File: src/rtl/m_qsr_drive_pkg.sv
// Shared types and constants for the QSR latch driver.
// State encoding, strobe polarity and counter width.
package m_qsr_drive_pkg;

   localparam int CW = 4;

   localparam logic STROBE_ON  = 1'b0;
   localparam logic STROBE_OFF = 1'b1;

   typedef enum logic [2:0] {
      INIT,
      IDLE,
      PRE,
      PULSE,
      POST,
      VERIFY
   } state_t;

endpackage

File: src/rtl/m_sync2.sv
// Two-flop synchroniser, async active-low reset to 0.
// Ports: i_clk, i_rst_n, i_d (async in), o_q (synchronised out).
module m_sync2 (
   input  logic i_clk,
   input  logic i_rst_n,
   input  logic i_d,
   output logic o_q
);

   logic r_meta;
   logic r_q;

   always_ff @(posedge i_clk or negedge i_rst_n) begin
      if (!i_rst_n) begin
         r_meta <= 1'b0;
         r_q    <= 1'b0;
      end else begin
         r_meta <= i_d;
         r_q    <= r_meta;
      end
   end

   assign o_q = r_q;

endmodule

File: src/rtl/m_qsr_drive.sv
// Driver for a cross-coupled NAND set/reset latch: turns a level request
// into registered, mutually exclusive active-low set/reset strobes with
// minimum width and dead time, then confirms the latch Q via readback.
// Ports: clock, resetl (async active-low), req (desired level),
//        q_in (latch Q readback), s_l/r_l (active-low strobes),
//        busy (not IDLE), done (completion pulse), err (sticky timeout).
module m_qsr_drive
   import m_qsr_drive_pkg::*;
#(
   parameter int PW   = 2,
   parameter int DEAD = 1,
   parameter int TMO  = 4
) (
   input  logic clock,
   input  logic resetl,
   input  logic req,
   input  logic q_in,
   output logic s_l,
   output logic r_l,
   output logic busy,
   output logic done,
   output logic err
);

   // Terminal counts: counter starts at 0 on every state entry.
   localparam logic [CW-1:0] C_PW   = CW'(PW - 1);
   localparam logic [CW-1:0] C_DEAD = CW'(DEAD - 1);
   localparam logic [CW-1:0] C_TMO  = CW'(TMO - 1);

   state_t        r_state;
   logic [CW-1:0] r_cnt;
   logic          r_cur;
   logic          r_tgt;
   logic          r_init;
   logic          r_s_l;
   logic          r_r_l;
   logic          r_busy;
   logic          r_done;
   logic          r_err;
   logic          w_sync_q;

   m_sync2 u_sync (
      .i_clk   (clock),
      .i_rst_n (resetl),
      .i_d     (q_in),
      .o_q     (w_sync_q)
   );

   always_ff @(posedge clock or negedge resetl) begin
      if (!resetl) begin
         // Reset holds the latch cleared: r_l low, s_l high.
         r_state <= INIT;
         r_cnt   <= '0;
         r_cur   <= 1'b0;
         r_tgt   <= 1'b0;
         r_init  <= 1'b1;
         r_s_l   <= STROBE_OFF;
         r_r_l   <= STROBE_ON;
         r_busy  <= 1'b1;
         r_done  <= 1'b0;
         r_err   <= 1'b0;
      end else begin
         r_done <= 1'b0;
         unique case (r_state)
            INIT: begin
               if (r_cnt == C_PW) begin
                  r_state <= POST;
                  r_cnt   <= '0;
                  r_r_l   <= STROBE_OFF;
               end else begin
                  r_cnt <= r_cnt + 1'b1;
               end
            end
            IDLE: begin
               if (req != r_cur) begin
                  r_state <= PRE;
                  r_cnt   <= '0;
                  r_tgt   <= req;
                  r_err   <= 1'b0;
                  r_busy  <= 1'b1;
               end
            end
            PRE: begin
               if (r_cnt == C_DEAD) begin
                  r_state <= PULSE;
                  r_cnt   <= '0;
                  if (r_tgt) r_s_l <= STROBE_ON;
                  else       r_r_l <= STROBE_ON;
               end else begin
                  r_cnt <= r_cnt + 1'b1;
               end
            end
            PULSE: begin
               if (r_cnt == C_PW) begin
                  r_state <= POST;
                  r_cnt   <= '0;
                  r_s_l   <= STROBE_OFF;
                  r_r_l   <= STROBE_OFF;
               end else begin
                  r_cnt <= r_cnt + 1'b1;
               end
            end
            POST: begin
               if (r_cnt == C_DEAD) begin
                  r_cnt <= '0;
                  // The reset-time clear is not verified or reported.
                  if (r_init) begin
                     r_state <= IDLE;
                     r_init  <= 1'b0;
                     r_busy  <= 1'b0;
                  end else begin
                     r_state <= VERIFY;
                  end
               end else begin
                  r_cnt <= r_cnt + 1'b1;
               end
            end
            VERIFY: begin
               // A match wins even on the terminal cycle.
               if (w_sync_q == r_tgt) begin
                  r_state <= IDLE;
                  r_cnt   <= '0;
                  r_cur   <= r_tgt;
                  r_done  <= 1'b1;
                  r_busy  <= 1'b0;
               end else if (r_cnt == C_TMO) begin
                  r_state <= IDLE;
                  r_cnt   <= '0;
                  r_cur   <= r_tgt;
                  r_done  <= 1'b1;
                  r_err   <= 1'b1;
                  r_busy  <= 1'b0;
               end else begin
                  r_cnt <= r_cnt + 1'b1;
               end
            end
            default: begin
               r_state <= IDLE;
               r_cnt   <= '0;
               r_s_l   <= STROBE_OFF;
               r_r_l   <= STROBE_OFF;
               r_busy  <= 1'b0;
            end
         endcase
      end
   end

   assign s_l  = r_s_l;
   assign r_l  = r_r_l;
   assign busy = r_busy;
   assign done = r_done;
   assign err  = r_err;

endmodule
File: config.mk
export PLATFORM = ihp-sg13g2
export DESIGN_NAME = m_qsr_drive
export DESIGN_NICKNAME = d
export VERILOG_FILES = /design/src/rtl/m_qsr_drive_pkg.sv /design/src/rtl/m_sync2.sv /design/src/rtl/m_qsr_drive.sv
export SDC_FILE = /design/constraint.sdc
export NUM_CORES = 1
export LEC_CHECK = 0
export BUFFER_PORTS_ARGS = -buffer_cell sg13g2_buf_4
export CORE_AREA = 18 18 81 84
export DETAILED_ROUTE_END_ITERATION = 10
export DIE_AREA = 0 0 99 102
export PLACE_DENSITY = 0.74
export SLEW_MARGIN = 10
export SYNTH_ARGS = -nofsm -noshare
export SYNTH_HDL_FRONTEND = slang
export SYNTH_HIERARCHICAL = 1
export SYNTH_SLANG_ARGS = --single-unit
export TNS_END_PERCENT = 100
File: constraint.sdc
create_clock -name clock -period 1.1 [get_ports clock]
set_input_delay 0.11 -clock clock [delete_from_list [all_inputs] [get_ports clock]]
set_output_delay 0.11 -clock clock [all_outputs]
set_load 0.03 [all_outputs]
File: ihp-sg13g2_excerpts/config.mk
# Some lines of ihp-sg13g2/config.mk
# A value set with ?= is a default, which the design's own settings replace.
export DONT_USE_CELLS += \
sg13g2_lgcp_1 \
sg13g2_sighold \
sg13g2_slgcp_1 \
sg13g2_dfrbp_2
export IO_PLACER_V ?= Metal2
export IO_PLACER_H ?= Metal3
export MIN_ROUTING_LAYER    ?= Metal2
export MAX_ROUTING_LAYER    ?= Metal5
File: ihp-sg13g2_excerpts/tech.lef
# Some lines of ihp-sg13g2/lef/sg13g2_tech.lef
LAYER Metal2
  TYPE ROUTING ;
  DIRECTION VERTICAL ;
  PITCH 0.48 ;
  WIDTH 0.20 ;
END Metal2
LAYER Metal3
  TYPE ROUTING ;
  DIRECTION HORIZONTAL ;
  PITCH 0.42 ;
  WIDTH 0.20 ;
END Metal3
LAYER Metal4
  TYPE ROUTING ;
  DIRECTION VERTICAL ;
  PITCH 0.48 ;
  WIDTH 0.20 ;
END Metal4
LAYER Metal5
  TYPE ROUTING ;
  DIRECTION HORIZONTAL ;
  PITCH 0.42 ;
  WIDTH 0.20 ;
END Metal5
# Some lines of ihp-sg13g2/lef/sg13g2_stdcell.lef
SITE CoreSite
  CLASS CORE ;
  SIZE 0.48 BY 3.78 ;
END CoreSite
File: ihp-sg13g2_excerpts/setRC.tcl
# Some lines of ihp-sg13g2/setRC.tcl
# Resistance in kohm and capacitance in pF, per um of wire. Final timing uses extracted values instead.
set_layer_rc -layer Metal2 -resistance 2.53519E-03 -capacitance 1.69121E-04
set_layer_rc -layer Metal3 -resistance 1.54329E-03 -capacitance 1.82832E-04
set_layer_rc -layer Metal4 -resistance 6.31424E-04 -capacitance 1.66454E-04
set_layer_rc -layer Metal5 -resistance 6.84051E-04 -capacitance 8.57431E-05
set_wire_rc -signal -resistance 2.07259E-03 -capacitance 1.73072E-04
set_wire_rc -clock -resistance 2.48603E-03 -capacitance 1.44812E-04
File: ihp-sg13g2_excerpts/cells.lib
/* An excerpt, not the whole library; the values are those that the flow read. It holds, for a
   selection of cell families, the type with the most instances after synthesis (run 1). Some cells
   of the worst setup path after synthesis (run 1) are included. Some of that path's arcs have their
   delay table, with only the index points near the path's slews and loads. Of an arc's conditions,
   only those that set its delay on the path are kept. Further tables are examples, with their first
   few index points only. Other cells, attributes and tables are omitted. */
/* ihp-sg13g2/lib/sg13g2_stdcell_typ_1p20V_25C.lib */
library (sg13g2_stdcell_typ_1p20V_25C) {
  delay_model : table_lookup;
  capacitive_load_unit (1,pf);
  leakage_power_unit : "1pW";
  time_unit : "1ns";
  voltage_unit : "1V";
  input_threshold_pct_fall : 50;
  input_threshold_pct_rise : 50;
  nom_temperature : 25;
  nom_voltage : 1.2;
  output_threshold_pct_fall : 50;
  output_threshold_pct_rise : 50;
  slew_lower_threshold_pct_fall : 20;
  slew_lower_threshold_pct_rise : 20;
  slew_upper_threshold_pct_fall : 80;
  slew_upper_threshold_pct_rise : 80;
  operating_conditions (sg13g2_stdcell_typ_1p20V_25C) {
    process : 1;
    temperature : 25;
    voltage : 1.2;
  }
  lu_table_template (TIMING_DELAY_7x7ds1) {
    variable_1 : input_net_transition;
    variable_2 : total_output_net_capacitance;
  }
  power_lut_template (passive_POWER_7x1ds1) {
    variable_1 : input_transition_time;
  }
  cell (sg13g2_a21o_1) {
    area : 12.7008;
    pin (X) {
      direction : "output";
      function : "((A1*A2)+B1)";
      max_capacitance : 0.3;
      timing () {
        related_pin : "A2";
        timing_sense : positive_unate;
        timing_type : combinational;
        when : "!B1";
        cell_rise (TIMING_DELAY_7x7ds1) {
          index_1 ("0.0966, 0.174, 0.3294");
          index_2 ("0.001, 0.0234, 0.039");
          values ( \
            "0.117911, 0.188922, 0.232824", \
            "0.142171, 0.214277, 0.258252", \
            "0.17877, 0.252846, 0.296815" \
          );
        }
      }
      timing () {
        related_pin : "B1";
        timing_sense : positive_unate;
        timing_type : combinational;
        when : "(A1 * !A2)";
        cell_rise (TIMING_DELAY_7x7ds1) {
          index_1 ("0.0186, 0.0966, 0.174");
          index_2 ("0.001, 0.0234");
          values ( \
            "0.0528939, 0.119182", \
            "0.0869486, 0.154797", \
            "0.1082, 0.178382" \
          );
        }
      }
    }
    pin (A1) {
      direction : "input";
      capacitance : 0.00271758;
      rise_capacitance : 0.00270998;
      fall_capacitance : 0.00272519;
    }
    pin (A2) {
      direction : "input";
      capacitance : 0.00280734;
      rise_capacitance : 0.00285139;
      fall_capacitance : 0.00276328;
    }
    pin (B1) {
      direction : "input";
      capacitance : 0.00263163;
      rise_capacitance : 0.00269596;
      fall_capacitance : 0.00256731;
    }
  }
  cell (sg13g2_a21oi_1) {
    area : 9.072;
    cell_leakage_power : 114.477;
    pin (Y) {
      direction : "output";
      function : "!((A1*A2)+B1)";
      max_capacitance : 0.3;
    }
    pin (A1) {
      direction : "input";
      capacitance : 0.00301392;
      rise_capacitance : 0.00298592;
      fall_capacitance : 0.00304192;
    }
    pin (A2) {
      direction : "input";
      capacitance : 0.00304949;
      rise_capacitance : 0.00309582;
      fall_capacitance : 0.00300316;
    }
    pin (B1) {
      direction : "input";
      capacitance : 0.00287829;
      rise_capacitance : 0.0029488;
      fall_capacitance : 0.00280779;
    }
  }
  cell (sg13g2_buf_8) {
    area : 23.5872;
    pin (X) {
      direction : "output";
      function : "A";
      max_capacitance : 2.4;
      timing () {
        related_pin : "A";
        timing_sense : positive_unate;
        timing_type : combinational;
        cell_fall (TIMING_DELAY_7x7ds1) {
          index_1 ("0.0186, 0.0966");
          index_2 ("0.001, 0.1872");
          values ( \
            "0.0630408, 0.128584", \
            "0.100198, 0.166951" \
          );
        }
      }
    }
    pin (A) {
      direction : "input";
      capacitance : 0.00856578;
      rise_capacitance : 0.00870885;
      fall_capacitance : 0.00842272;
    }
  }
  cell (sg13g2_dfrbpq_1) {
    area : 48.9888;
    cell_leakage_power : 510.516;
    pin (Q) {
      direction : "output";
      function : "IQ";
      max_capacitance : 0.3;
      timing () {
        related_pin : "CLK";
        timing_sense : non_unate;
        timing_type : rising_edge;
        cell_fall (TIMING_DELAY_7x7ds1) {
          index_1 ("0.0186, 0.0966, 0.174");
          index_2 ("0.001, 0.0234, 0.039");
          values ( \
            "0.154285, 0.209118, 0.243731", \
            "0.191894, 0.246853, 0.281603", \
            "0.217177, 0.272107, 0.306819" \
          );
        }
      }
    }
    pin (CLK) {
      direction : "input";
      capacitance : 0.00276968;
      rise_capacitance : 0.00296935;
      fall_capacitance : 0.00253673;
      internal_power () {
        rise_power (passive_POWER_7x1ds1) {
          index_1 ("0.0186, 0.0966");
          values ( \
            "0.0110468, 0.0106605" \
          );
        }
      }
    }
    pin (D) {
      direction : "input";
      capacitance : 0.00141962;
      rise_capacitance : 0.00140953;
      fall_capacitance : 0.00142972;
    }
    pin (RESET_B) {
      direction : "input";
      capacitance : 0.00508666;
      rise_capacitance : 0.00509659;
      fall_capacitance : 0.00507838;
    }
    ff (IQ,IQN) {
      clear : "RESET_B'";
      clocked_on : "CLK";
      next_state : "D";
    }
  }
  cell (sg13g2_mux2_1) {
    area : 18.144;
    pin (X) {
      direction : "output";
      function : "(!S*A0)+(S*A1)";
      max_capacitance : 0.3;
      timing () {
        related_pin : "S";
        timing_sense : negative_unate;
        timing_type : combinational;
        when : "(A0 * !A1)";
        cell_fall (TIMING_DELAY_7x7ds1) {
          index_1 ("0.0186, 0.0966");
          index_2 ("0.001, 0.0234");
          values ( \
            "0.138607, 0.204684", \
            "0.171992, 0.237997" \
          );
        }
      }
    }
    pin (A0) {
      direction : "input";
      capacitance : 0.00278055;
      rise_capacitance : 0.00282301;
      fall_capacitance : 0.00273808;
    }
    pin (A1) {
      direction : "input";
      capacitance : 0.00288461;
      rise_capacitance : 0.0029269;
      fall_capacitance : 0.00284232;
    }
    pin (S) {
      direction : "input";
      capacitance : 0.00505031;
      rise_capacitance : 0.00509659;
      fall_capacitance : 0.00500403;
    }
  }
  cell (sg13g2_nand3b_1) {
    area : 12.7008;
    pin (Y) {
      direction : "output";
      function : "!(!A_N*B*C)";
      max_capacitance : 0.3;
      timing () {
        related_pin : "A_N";
        timing_sense : positive_unate;
        timing_type : combinational;
        cell_fall (TIMING_DELAY_7x7ds1) {
          index_1 ("0.0186, 0.0966");
          index_2 ("0.001, 0.0234");
          values ( \
            "0.0761481, 0.214057", \
            "0.107709, 0.245637" \
          );
        }
      }
    }
    pin (A_N) {
      direction : "input";
      capacitance : 0.00222256;
      rise_capacitance : 0.00225252;
      fall_capacitance : 0.00219259;
    }
    pin (B) {
      direction : "input";
      capacitance : 0.00297309;
      rise_capacitance : 0.00307879;
      fall_capacitance : 0.00286738;
    }
    pin (C) {
      direction : "input";
      capacitance : 0.00298984;
      rise_capacitance : 0.00311115;
      fall_capacitance : 0.00286853;
    }
  }
  cell (sg13g2_nor2_1) {
    area : 7.2576;
    cell_leakage_power : 82.9235;
    pin (Y) {
      direction : "output";
      function : "!(A+B)";
      max_capacitance : 0.3;
    }
    pin (A) {
      direction : "input";
      capacitance : 0.00304068;
      rise_capacitance : 0.00301218;
      fall_capacitance : 0.00306918;
    }
    pin (B) {
      direction : "input";
      capacitance : 0.00291906;
      rise_capacitance : 0.00299277;
      fall_capacitance : 0.00284534;
    }
  }
  cell (sg13g2_nor2b_2) {
    area : 12.7008;
    pin (Y) {
      direction : "output";
      function : "!(A+!B_N)";
      max_capacitance : 0.6;
      timing () {
        related_pin : "A";
        timing_sense : negative_unate;
        timing_type : combinational;
        cell_rise (TIMING_DELAY_7x7ds1) {
          index_1 ("0.0186, 0.0966, 0.174");
          index_2 ("0.001, 0.0468");
          values ( \
            "0.0307219, 0.166918", \
            "0.0513053, 0.202243", \
            "0.0617032, 0.235822" \
          );
        }
      }
    }
    pin (A) {
      direction : "input";
      capacitance : 0.00567165;
      rise_capacitance : 0.00582798;
      fall_capacitance : 0.00551533;
    }
    pin (B_N) {
      direction : "input";
      capacitance : 0.00268047;
      rise_capacitance : 0.00272502;
      fall_capacitance : 0.00263592;
    }
  }
  cell (sg13g2_o21ai_1) {
    area : 9.072;
    cell_leakage_power : 126.64;
    pin (Y) {
      direction : "output";
      function : "!((A1+A2)*B1)";
      max_capacitance : 0.3;
    }
    pin (A1) {
      direction : "input";
      capacitance : 0.00337155;
      rise_capacitance : 0.00346418;
      fall_capacitance : 0.00327892;
    }
    pin (A2) {
      direction : "input";
      capacitance : 0.0033406;
      rise_capacitance : 0.00352754;
      fall_capacitance : 0.00315366;
    }
    pin (B1) {
      direction : "input";
      capacitance : 0.00320963;
      rise_capacitance : 0.00329962;
      fall_capacitance : 0.00311964;
    }
  }
}
# Cells and area after synthesis (run 1), for the excerpt's cell types
[synth_cells_by_type]
columns = ["lib_cell", "count", "total_area_um2"]
rows = [
  ["dfrbpq_1", 17, 832.8],
  ["a21oi_1", 15, 136.1],
  ["nor2_1", 13, 94.3],
  ["o21ai_1", 8, 72.6],
  ["a21o_1", 3, 38.1],
  ["nand3b_1", 2, 25.4],
  ["buf_8", 1, 23.6],
  ["mux2_1", 1, 18.1],
  ["nor2b_2", 1, 12.7],
  ["other types (16)", 53, 509.7],
  ["all cells", 114, 1763.5],
]

# Cell delays on the worst setup path before layout (run 1)
# OpenSTA, ideal clock, no wires.
[synth_path_start]
path_kind = "flip-flop to flip-flop"
launch_clk_at_ns = 0.0000
[synth_path_arcs]
columns = ["lib_cell", "pins", "edges", "input_slew_ns", "fanout", "output_load_pF", "cell_delay_ns", "out_arrival_ns"]
rows = [
  ["dfrbpq_1", "CLK -> Q", "rise -> fall", 0.0000, 1, 0.0084, 0.1635, 0.1635],
  ["buf_8", "A -> X", "fall -> fall", 0.0358, 9, 0.0259, 0.0800, 0.2435],
  ["nand3b_1", "A_N -> Y", "fall -> fall", 0.0258, 4, 0.0148, 0.1638, 0.4073],
  ["nor2b_2", "A -> Y", "fall -> rise", 0.1478, 7, 0.0206, 0.1293, 0.5365],
  ["a21o_1", "A2 -> X", "rise -> rise", 0.1188, 1, 0.0027, 0.1303, 0.6668],
  ["a21o_1", "B1 -> X", "rise -> rise", 0.0307, 1, 0.0051, 0.0703, 0.7371],
  ["mux2_1", "S -> X", "rise -> fall", 0.0378, 1, 0.0014, 0.1481, 0.8852],
]
[synth_capture]
t_arrival_ns = 0.8852
t_required_ns = 0.9776
slack_ns = 0.0924

==> flow_summary.yaml, run 1 <==
pwr:
  p_comb_frac: 0.432
  finalPower_mw: 2.672
  p_switching_uw: 906.1
  power_leakage_nw: 130.5
  cell_internal_pwr_mw: 1.766
  power_density_nw_per_um2: 1295
  pwr-share-seq: 0.480
  switching_share: 0.3391
  ir_drop_mv: 11.25
  power_frac_clock: 0.088
detailed_routing:
  drc: 0
  routed_wl_mm: 2.955
  ant_nets: 0
  via_count: 862
  drt_pass1_iterations: 3
  viasPerCell: 5.986
  drtIter0Drc: 105
  wl_per_cell_um: 20.52
flow_run:
  drv_cap: 0
yosys:
  avgSynthCellArea_um2: 15.47
  ys_warn_count: 4
  synthesis.nets: 118
  ys_seq_elements: 17
  seq_area_frac_synth: 0.4723
  syn_area_um2: 1764
  netlist_instances: 114
  yosysTopAreaCell: "dfrbpq_1"
  synthDistinctLibCells: 25
  yosysTopAreaCellShare: 0.4723
  synthTopCellsByArea: "dfrbpq_1 (47%), a21oi_1 (7.7%), nor2_1 (5.4%)"
clock_network:
  cts-root-buf: "buf_2"
  cts_max_level: 2
  clk_latency_ns: 0.19
  clock-sinks: 17
  cts_buffers: 5
  clock_path_buffers: 2
  cts_tree: "done"
  clk_pin_slew_ns: 0.05
critical_path:
  cp_data_arrival_time_ns: 1.09
  cp_slowest_cell: "dfrbpq_2"
  crit_fanout: 8
  crit_chain: "buf_1 > a21o_1 > a21oi_1 > a21o_1 > mux2_1"
  slowest_delay_ns: 0.22
  cp_top_family: "compound AO/OA/AOI/OAI gates"
  path_common_cell: "a21o_1"
  start_kind: "flop"
  worstSetupPathType: "reg2reg"
  worstPathRequired_ns: 1.18
  crit_buf_inv: 1
  cp-end-kind: "flop"
floorplanning:
  num_rows: 17
  core_um2: 4010
  die_x_um: 99
  dieArea_um2: 10100
  taps: 0
  io_pins: 9
  die_h_um: 102
  start_util: 0.4398
grt:
  grt_pass1_wl_mm: 5.112
  globalRoutemetal4Util: 0.001881
  antenna_found_initial: 0
  first_global_vias: 876
  grt_start_max_net_pins: 9
  grt_use_metal3: 0.07209
  gr-total-overflow: 0
  busiest_layer: "Metal2"
  grtUsageTotal: 0.04662
  metal2_usage: 0.1171
sta:
  finalClockSkew_ns: 0.003592
  drv_fanout: 0
  fmax_mhz: 989.1
  setup_viol: 0
  finalHoldViolCount: 0
  rsz0062_at_grt: "false"
  period_minus_slack_ns: 1.011
  worstMarginPinSlew_ns: 0.2312
  timing.slew.headroom: 0.9078
  timing.final.crit_share: 0.9191
  fin_hold_ws_ns: 0.08062
  fin_setup_tns_ns: 0
  maxSlewViolCount: 0
layout:
  most-common-layout-cells: "a21oi_1 (15), buf_1 (15), dfrbpq_1 (14)"
  drive_above_1_share: 0.1528
  postLayoutCoreUtil: 0.5145
  n_antenna_cell: 0
  layout.nets: 147
  syn_to_final_growth_pct: 16.98
placement:
  io_buffers: 8
  globalplace.congestion: 0.4586
  detailed_place_hpwl_mm: 2.288
min_path:
  hp-class: "in2reg"
run_status:
  outcome: "completed"
[power groups by stage]
stage / Combinational [mW] / Sequential, mW / Clock, mW
after floorplan: 0.844 / 1.25 / 0
after global placement: 1.09 / 1.27 / 0
after detailed placement: 1.12 / 1.27 / 0
after CTS: 1.12 / 1.26 / 0.246
after global routing: 1.30 / 1.30 / 0.281
final: 1.15 / 1.28 / 0.235
[cell type report]
| type | instances | area [um2] |
|---|---|---|
| Fill cell | 235 | 1947 |
| Multi-Input combinational cell | 87 | 870.9 |
| Timing Repair Buffer | 26 | 259.5 |
| Inverter | 6 | 32.66 |
| Clock inverter | 3 | 16.33 |
| Sequential cell | 17 | 838.3 |
| Clock buffer | 5 | 45.36 |
[cells by family after synthesis]
group	synth area share
XOR/XNOR	0.04939
AO/OA/AOI/OAI	0.1666
AND/OR/NAND/NOR	0.2572
buffers and inverters	0.04424
multiplexers	0.01029
flip-flops	0.4723
[path summary, 6_finish.rpt]
check / startpoint / endpoint / slack, ns / cells past startpoint
max: r_state[1]$_DFFE_PN0P_ / r_state[0]$_DFFE_PN0P_ / 0.09 / 5
min: req / r_tgt$_DFFE_PN0P_ / 0.08 / 3
max reg2reg: r_state[1]$_DFFE_PN0P_ / r_state[0]$_DFFE_PN0P_ / 0.09 / 5
min reg2reg: u_sync/r_meta$_DFF_PN0_ / u_sync/o_q$_DFF_PN0_ / 0.20 / 0
max in group asynchronous: resetl / busy$_DFFE_PN1P_ / 0.71 / 2
min in group asynchronous: resetl / r_cnt[2]$_DFFE_PN0P_ / 0.10 / 1
[per-layer routing]
metal	wire length, um	vias to the layer above
Metal5	0	-
Metal4	83	0
Metal3	1245	16
Metal2	1625	377
Metal1	-	469
[through the flow]
stage,area (um2),setup WS (ns),std cells
floorplan,1764,0.09236,114
global placement,1938,0.07494,132
detailed placement,1938,0.06430,132
CTS,2016,0.04238,141
global route,2063,0.01764,144
finish,2063,0.08902,144
[worst min-delay path: stages]
cell	delay, ns
buf_4	0.06
a21oi_1	0.04
nor2_1	0.03
[flip-flops by register name, summed over array words and instances, names as in the netlist]
signal and cells:
r_cnt 4, r_state 3, busy 1, done 1, err 1, r_cur 1
r_init 1, r_l 1, r_tgt 1, s_l 1, u_sync/o_q 1, u_sync/r_meta 1
[synthesized netlist by cell type, drive strengths merged]
| master | number |
|---|---|
| dfrbpq | 17 |
| a21oi | 15 |
| nor2 | 13 |
| nor3 | 9 |
| o21ai | 8 |
| inv | 6 |
| nand2b | 6 |
| nor2b | 6 |
| buf | 4 |
| nand3 | 4 |
| xnor2 | 4 |
| a21o | 3 |
| a22oi | 3 |
| nand2 | 3 |
| nand3b | 2 |
| nor4 | 2 |
| or2 | 2 |
| or3 | 2 |
| xor2 | 2 |
| a221oi | 1 |
| and2 | 1 |
| mux2 | 1 |
[repair_timing]
action | 4_1_cts | 5_1_grt
endpoints found under the hold margin | 1 | 0
endpoints found under the setup margin | 0 | 5
resized for setup | 0 | 6
setup buffers | 0 | 3
hold buffers | 1 | 0
No activity file was read; power rests on OpenSTA's default activity.
==> run 2: changes to the inputs <==
- CORE_AREA: 18 18 81 84 -> default
- CORE_UTILIZATION: default -> 38
- DIE_AREA: 0 0 99 102 -> default
- PLACE_DENSITY: 0.74 -> 0.66
==> flow_summary.yaml, run 2 (synthesis results as in run 1) <==
run_status:
  outcome: "completed"
floorplanning:
  io_pins: 9
  die_h_um: 103.1
  dieArea_um2: 10630
  start_util: 0.4055
  num_rows: 17
  die_x_um: 103.1
  core_um2: 4349
  taps: 0
pwr:
  ir_drop_mv: 9.806
  power_density_nw_per_um2: 1307
  finalPower_mw: 2.728
  power_leakage_nw: 152.1
flow_run:
  drv_cap: 0
sta:
  fin_hold_ws_ns: 0.07994
  finalHoldViolCount: 0
  rsz0062_at_grt: "false"
  finalClockSkew_ns: 0.009876
  maxSlewViolCount: 0
  drv_fanout: 0
  period_minus_slack_ns: 1.034
  fin_setup_tns_ns: 0
  fmax_mhz: 967.2
  timing.final.crit_share: 0.9399
  timing.slew.headroom: 0.8991
  setup_viol: 0
  worstMarginPinSlew_ns: 0.2531
clock_network:
  clk_latency_ns: 0.20
  cts-root-buf: "buf_2"
  cts_buffers: 5
  cts_tree: "done"
  clock-sinks: 17
  clock_path_buffers: 2
  cts_max_level: 2
  clk_pin_slew_ns: 0.06
grt:
  grtUsageTotal: 0.04776
  grt_start_max_net_pins: 9
  globalRoutemetal4Util: 0.001837
  grt_use_metal3: 0.07233
  first_global_vias: 941
  gr-total-overflow: 0
  metal2_usage: 0.1240
  antenna_found_initial: 0
  busiest_layer: "Metal2"
  grt_pass1_wl_mm: 5.587
min_path:
  hp-class: "in2async"
detailed_routing:
  drtIter0Drc: 142
  drt_pass1_iterations: 4
  wl_metal2_mm: 1.700
  routed_wl_mm: 3.329
  wl_per_cell_um: 23.12
  via_count: 923
  viasPerCell: 6.410
  route.metal3.wl_mm: 1.417
  drc: 0
  metal4_length_um: 212
  ant_nets: 0
layout:
  most-common-layout-cells: "a21oi_1 (15), dfrbpq_1 (15), buf_1 (15)"
  syn_to_final_growth_pct: 18.31
  layout.nets: 147
  drive_above_1_share: 0.1528
  top_register: "r_cnt"
  largest_register_ffs: 4
  top_regs: "r_cnt x4, r_state x3"
  n_antenna_cell: 0
placement:
  detailed_place_hpwl_mm: 2.480
  globalplace.congestion: 0.4511
  io_buffers: 8
critical_path:
  cp_data_arrival_time_ns: 1.12
  crit_start: "r_state[0]$_DFFE_PN0P_"
  cp-end-kind: "flop"
  r2r_end: "r_state[0]$_DFFE_PN0P_"
  worstSetupPathType: "reg2reg"
  r2r_cells: 5
  reg2reg_from: "r_state[0]$_DFFE_PN0P_"
  worstPathRequired_ns: 1.19
  r2r_slack_ns: 0.07
  crit_fanout: 7
  start_kind: "flop"
==> run 2: cell count changes in the layout (fill, tap and decap cells not counted) <==
cell      before  now
nor4_2         1    2
buf_8          0    1
buf_2          7    6
nor4_1         1    0
dfrbpq_2       3    2
dfrbpq_1      14   15
==> run 2: timing repair <==
item                                    CTS  global route
setup buffers                             0             3
endpoints found under the hold margin     1             0
resized for setup                         0             6
endpoints found under the setup margin    0             9
hold buffers                              1             0
==> run 2: cell type report <==
type | instances | area (um2)
inverters | 6 | 32.66
flip-flops and latches | 17 | 836.4
repair buffers | 26 | 274.0
clock inverters | 3 | 16.33
fillers | 261 | 2263
clock buffers | 5 | 45.36
multi-input cells | 87 | 881.8
==> run 2: how the worst max path moves through the flow <==
stage,end,slack (ns)
after floorplan,r_state[0]$_DFFE_PN0P_,0.09
after global placement,r_state[0]$_DFFE_PN0P_,0.04
after detailed placement,r_cnt[2]$_DFFE_PN0P_,0.03
after CTS,r_cnt[2]$_DFFE_PN0P_,0.006
after global routing,r_state[0]$_DFFE_PN0P_,0.003
final,r_state[0]$_DFFE_PN0P_,0.07
==> run 2: stage by stage <==
| stage | std cells | setup WS, ns | instance area, um2 | utilization |
|---|---|---|---|---|
| 2_1_floorplan | 114 | 0.09236 | 1764 | - |
| 3_5_place_dp | 132 | 0.02583 | 1936 | 0.4451 |
| 3_3_place_gp | 132 | 0.03714 | 1936 | 0.4451 |
| 5_1_grt | 144 | 0.002976 | 2087 | 0.4798 |
| 4_1_cts | 141 | 0.006137 | 2014 | 0.4631 |
| 6_report | 144 | 0.06613 | 2087 | 0.4798 |
==> run 2: routing by layer <==
metal	vias up	part of all wire
Metal1	467	-
Metal2	415	0.51
Metal3	41	0.43
Metal4	0	0.064
Metal5	-	0
==> run 2: worst max-delay path, cell delays in order, from the launching register on <==
cell and delay, ns:
dfrbpq_1 0.24, buf_1 0.15, nor4_2 0.18, a21o_1 0.12, a21o_1 0.08, mux2_1 0.15
==> run 2: power by group <==
| group | total (mW) | internal [mW] | switching, mW |
|---|---|---|---|
| Sequential | 1.28 | 1.13 | 0.150 |
| Combinational | 1.20 | 0.540 | 0.655 |
| Clock | 0.251 | 0.0986 | 0.152 |
| Total | 2.73 | 1.77 | 0.957 |
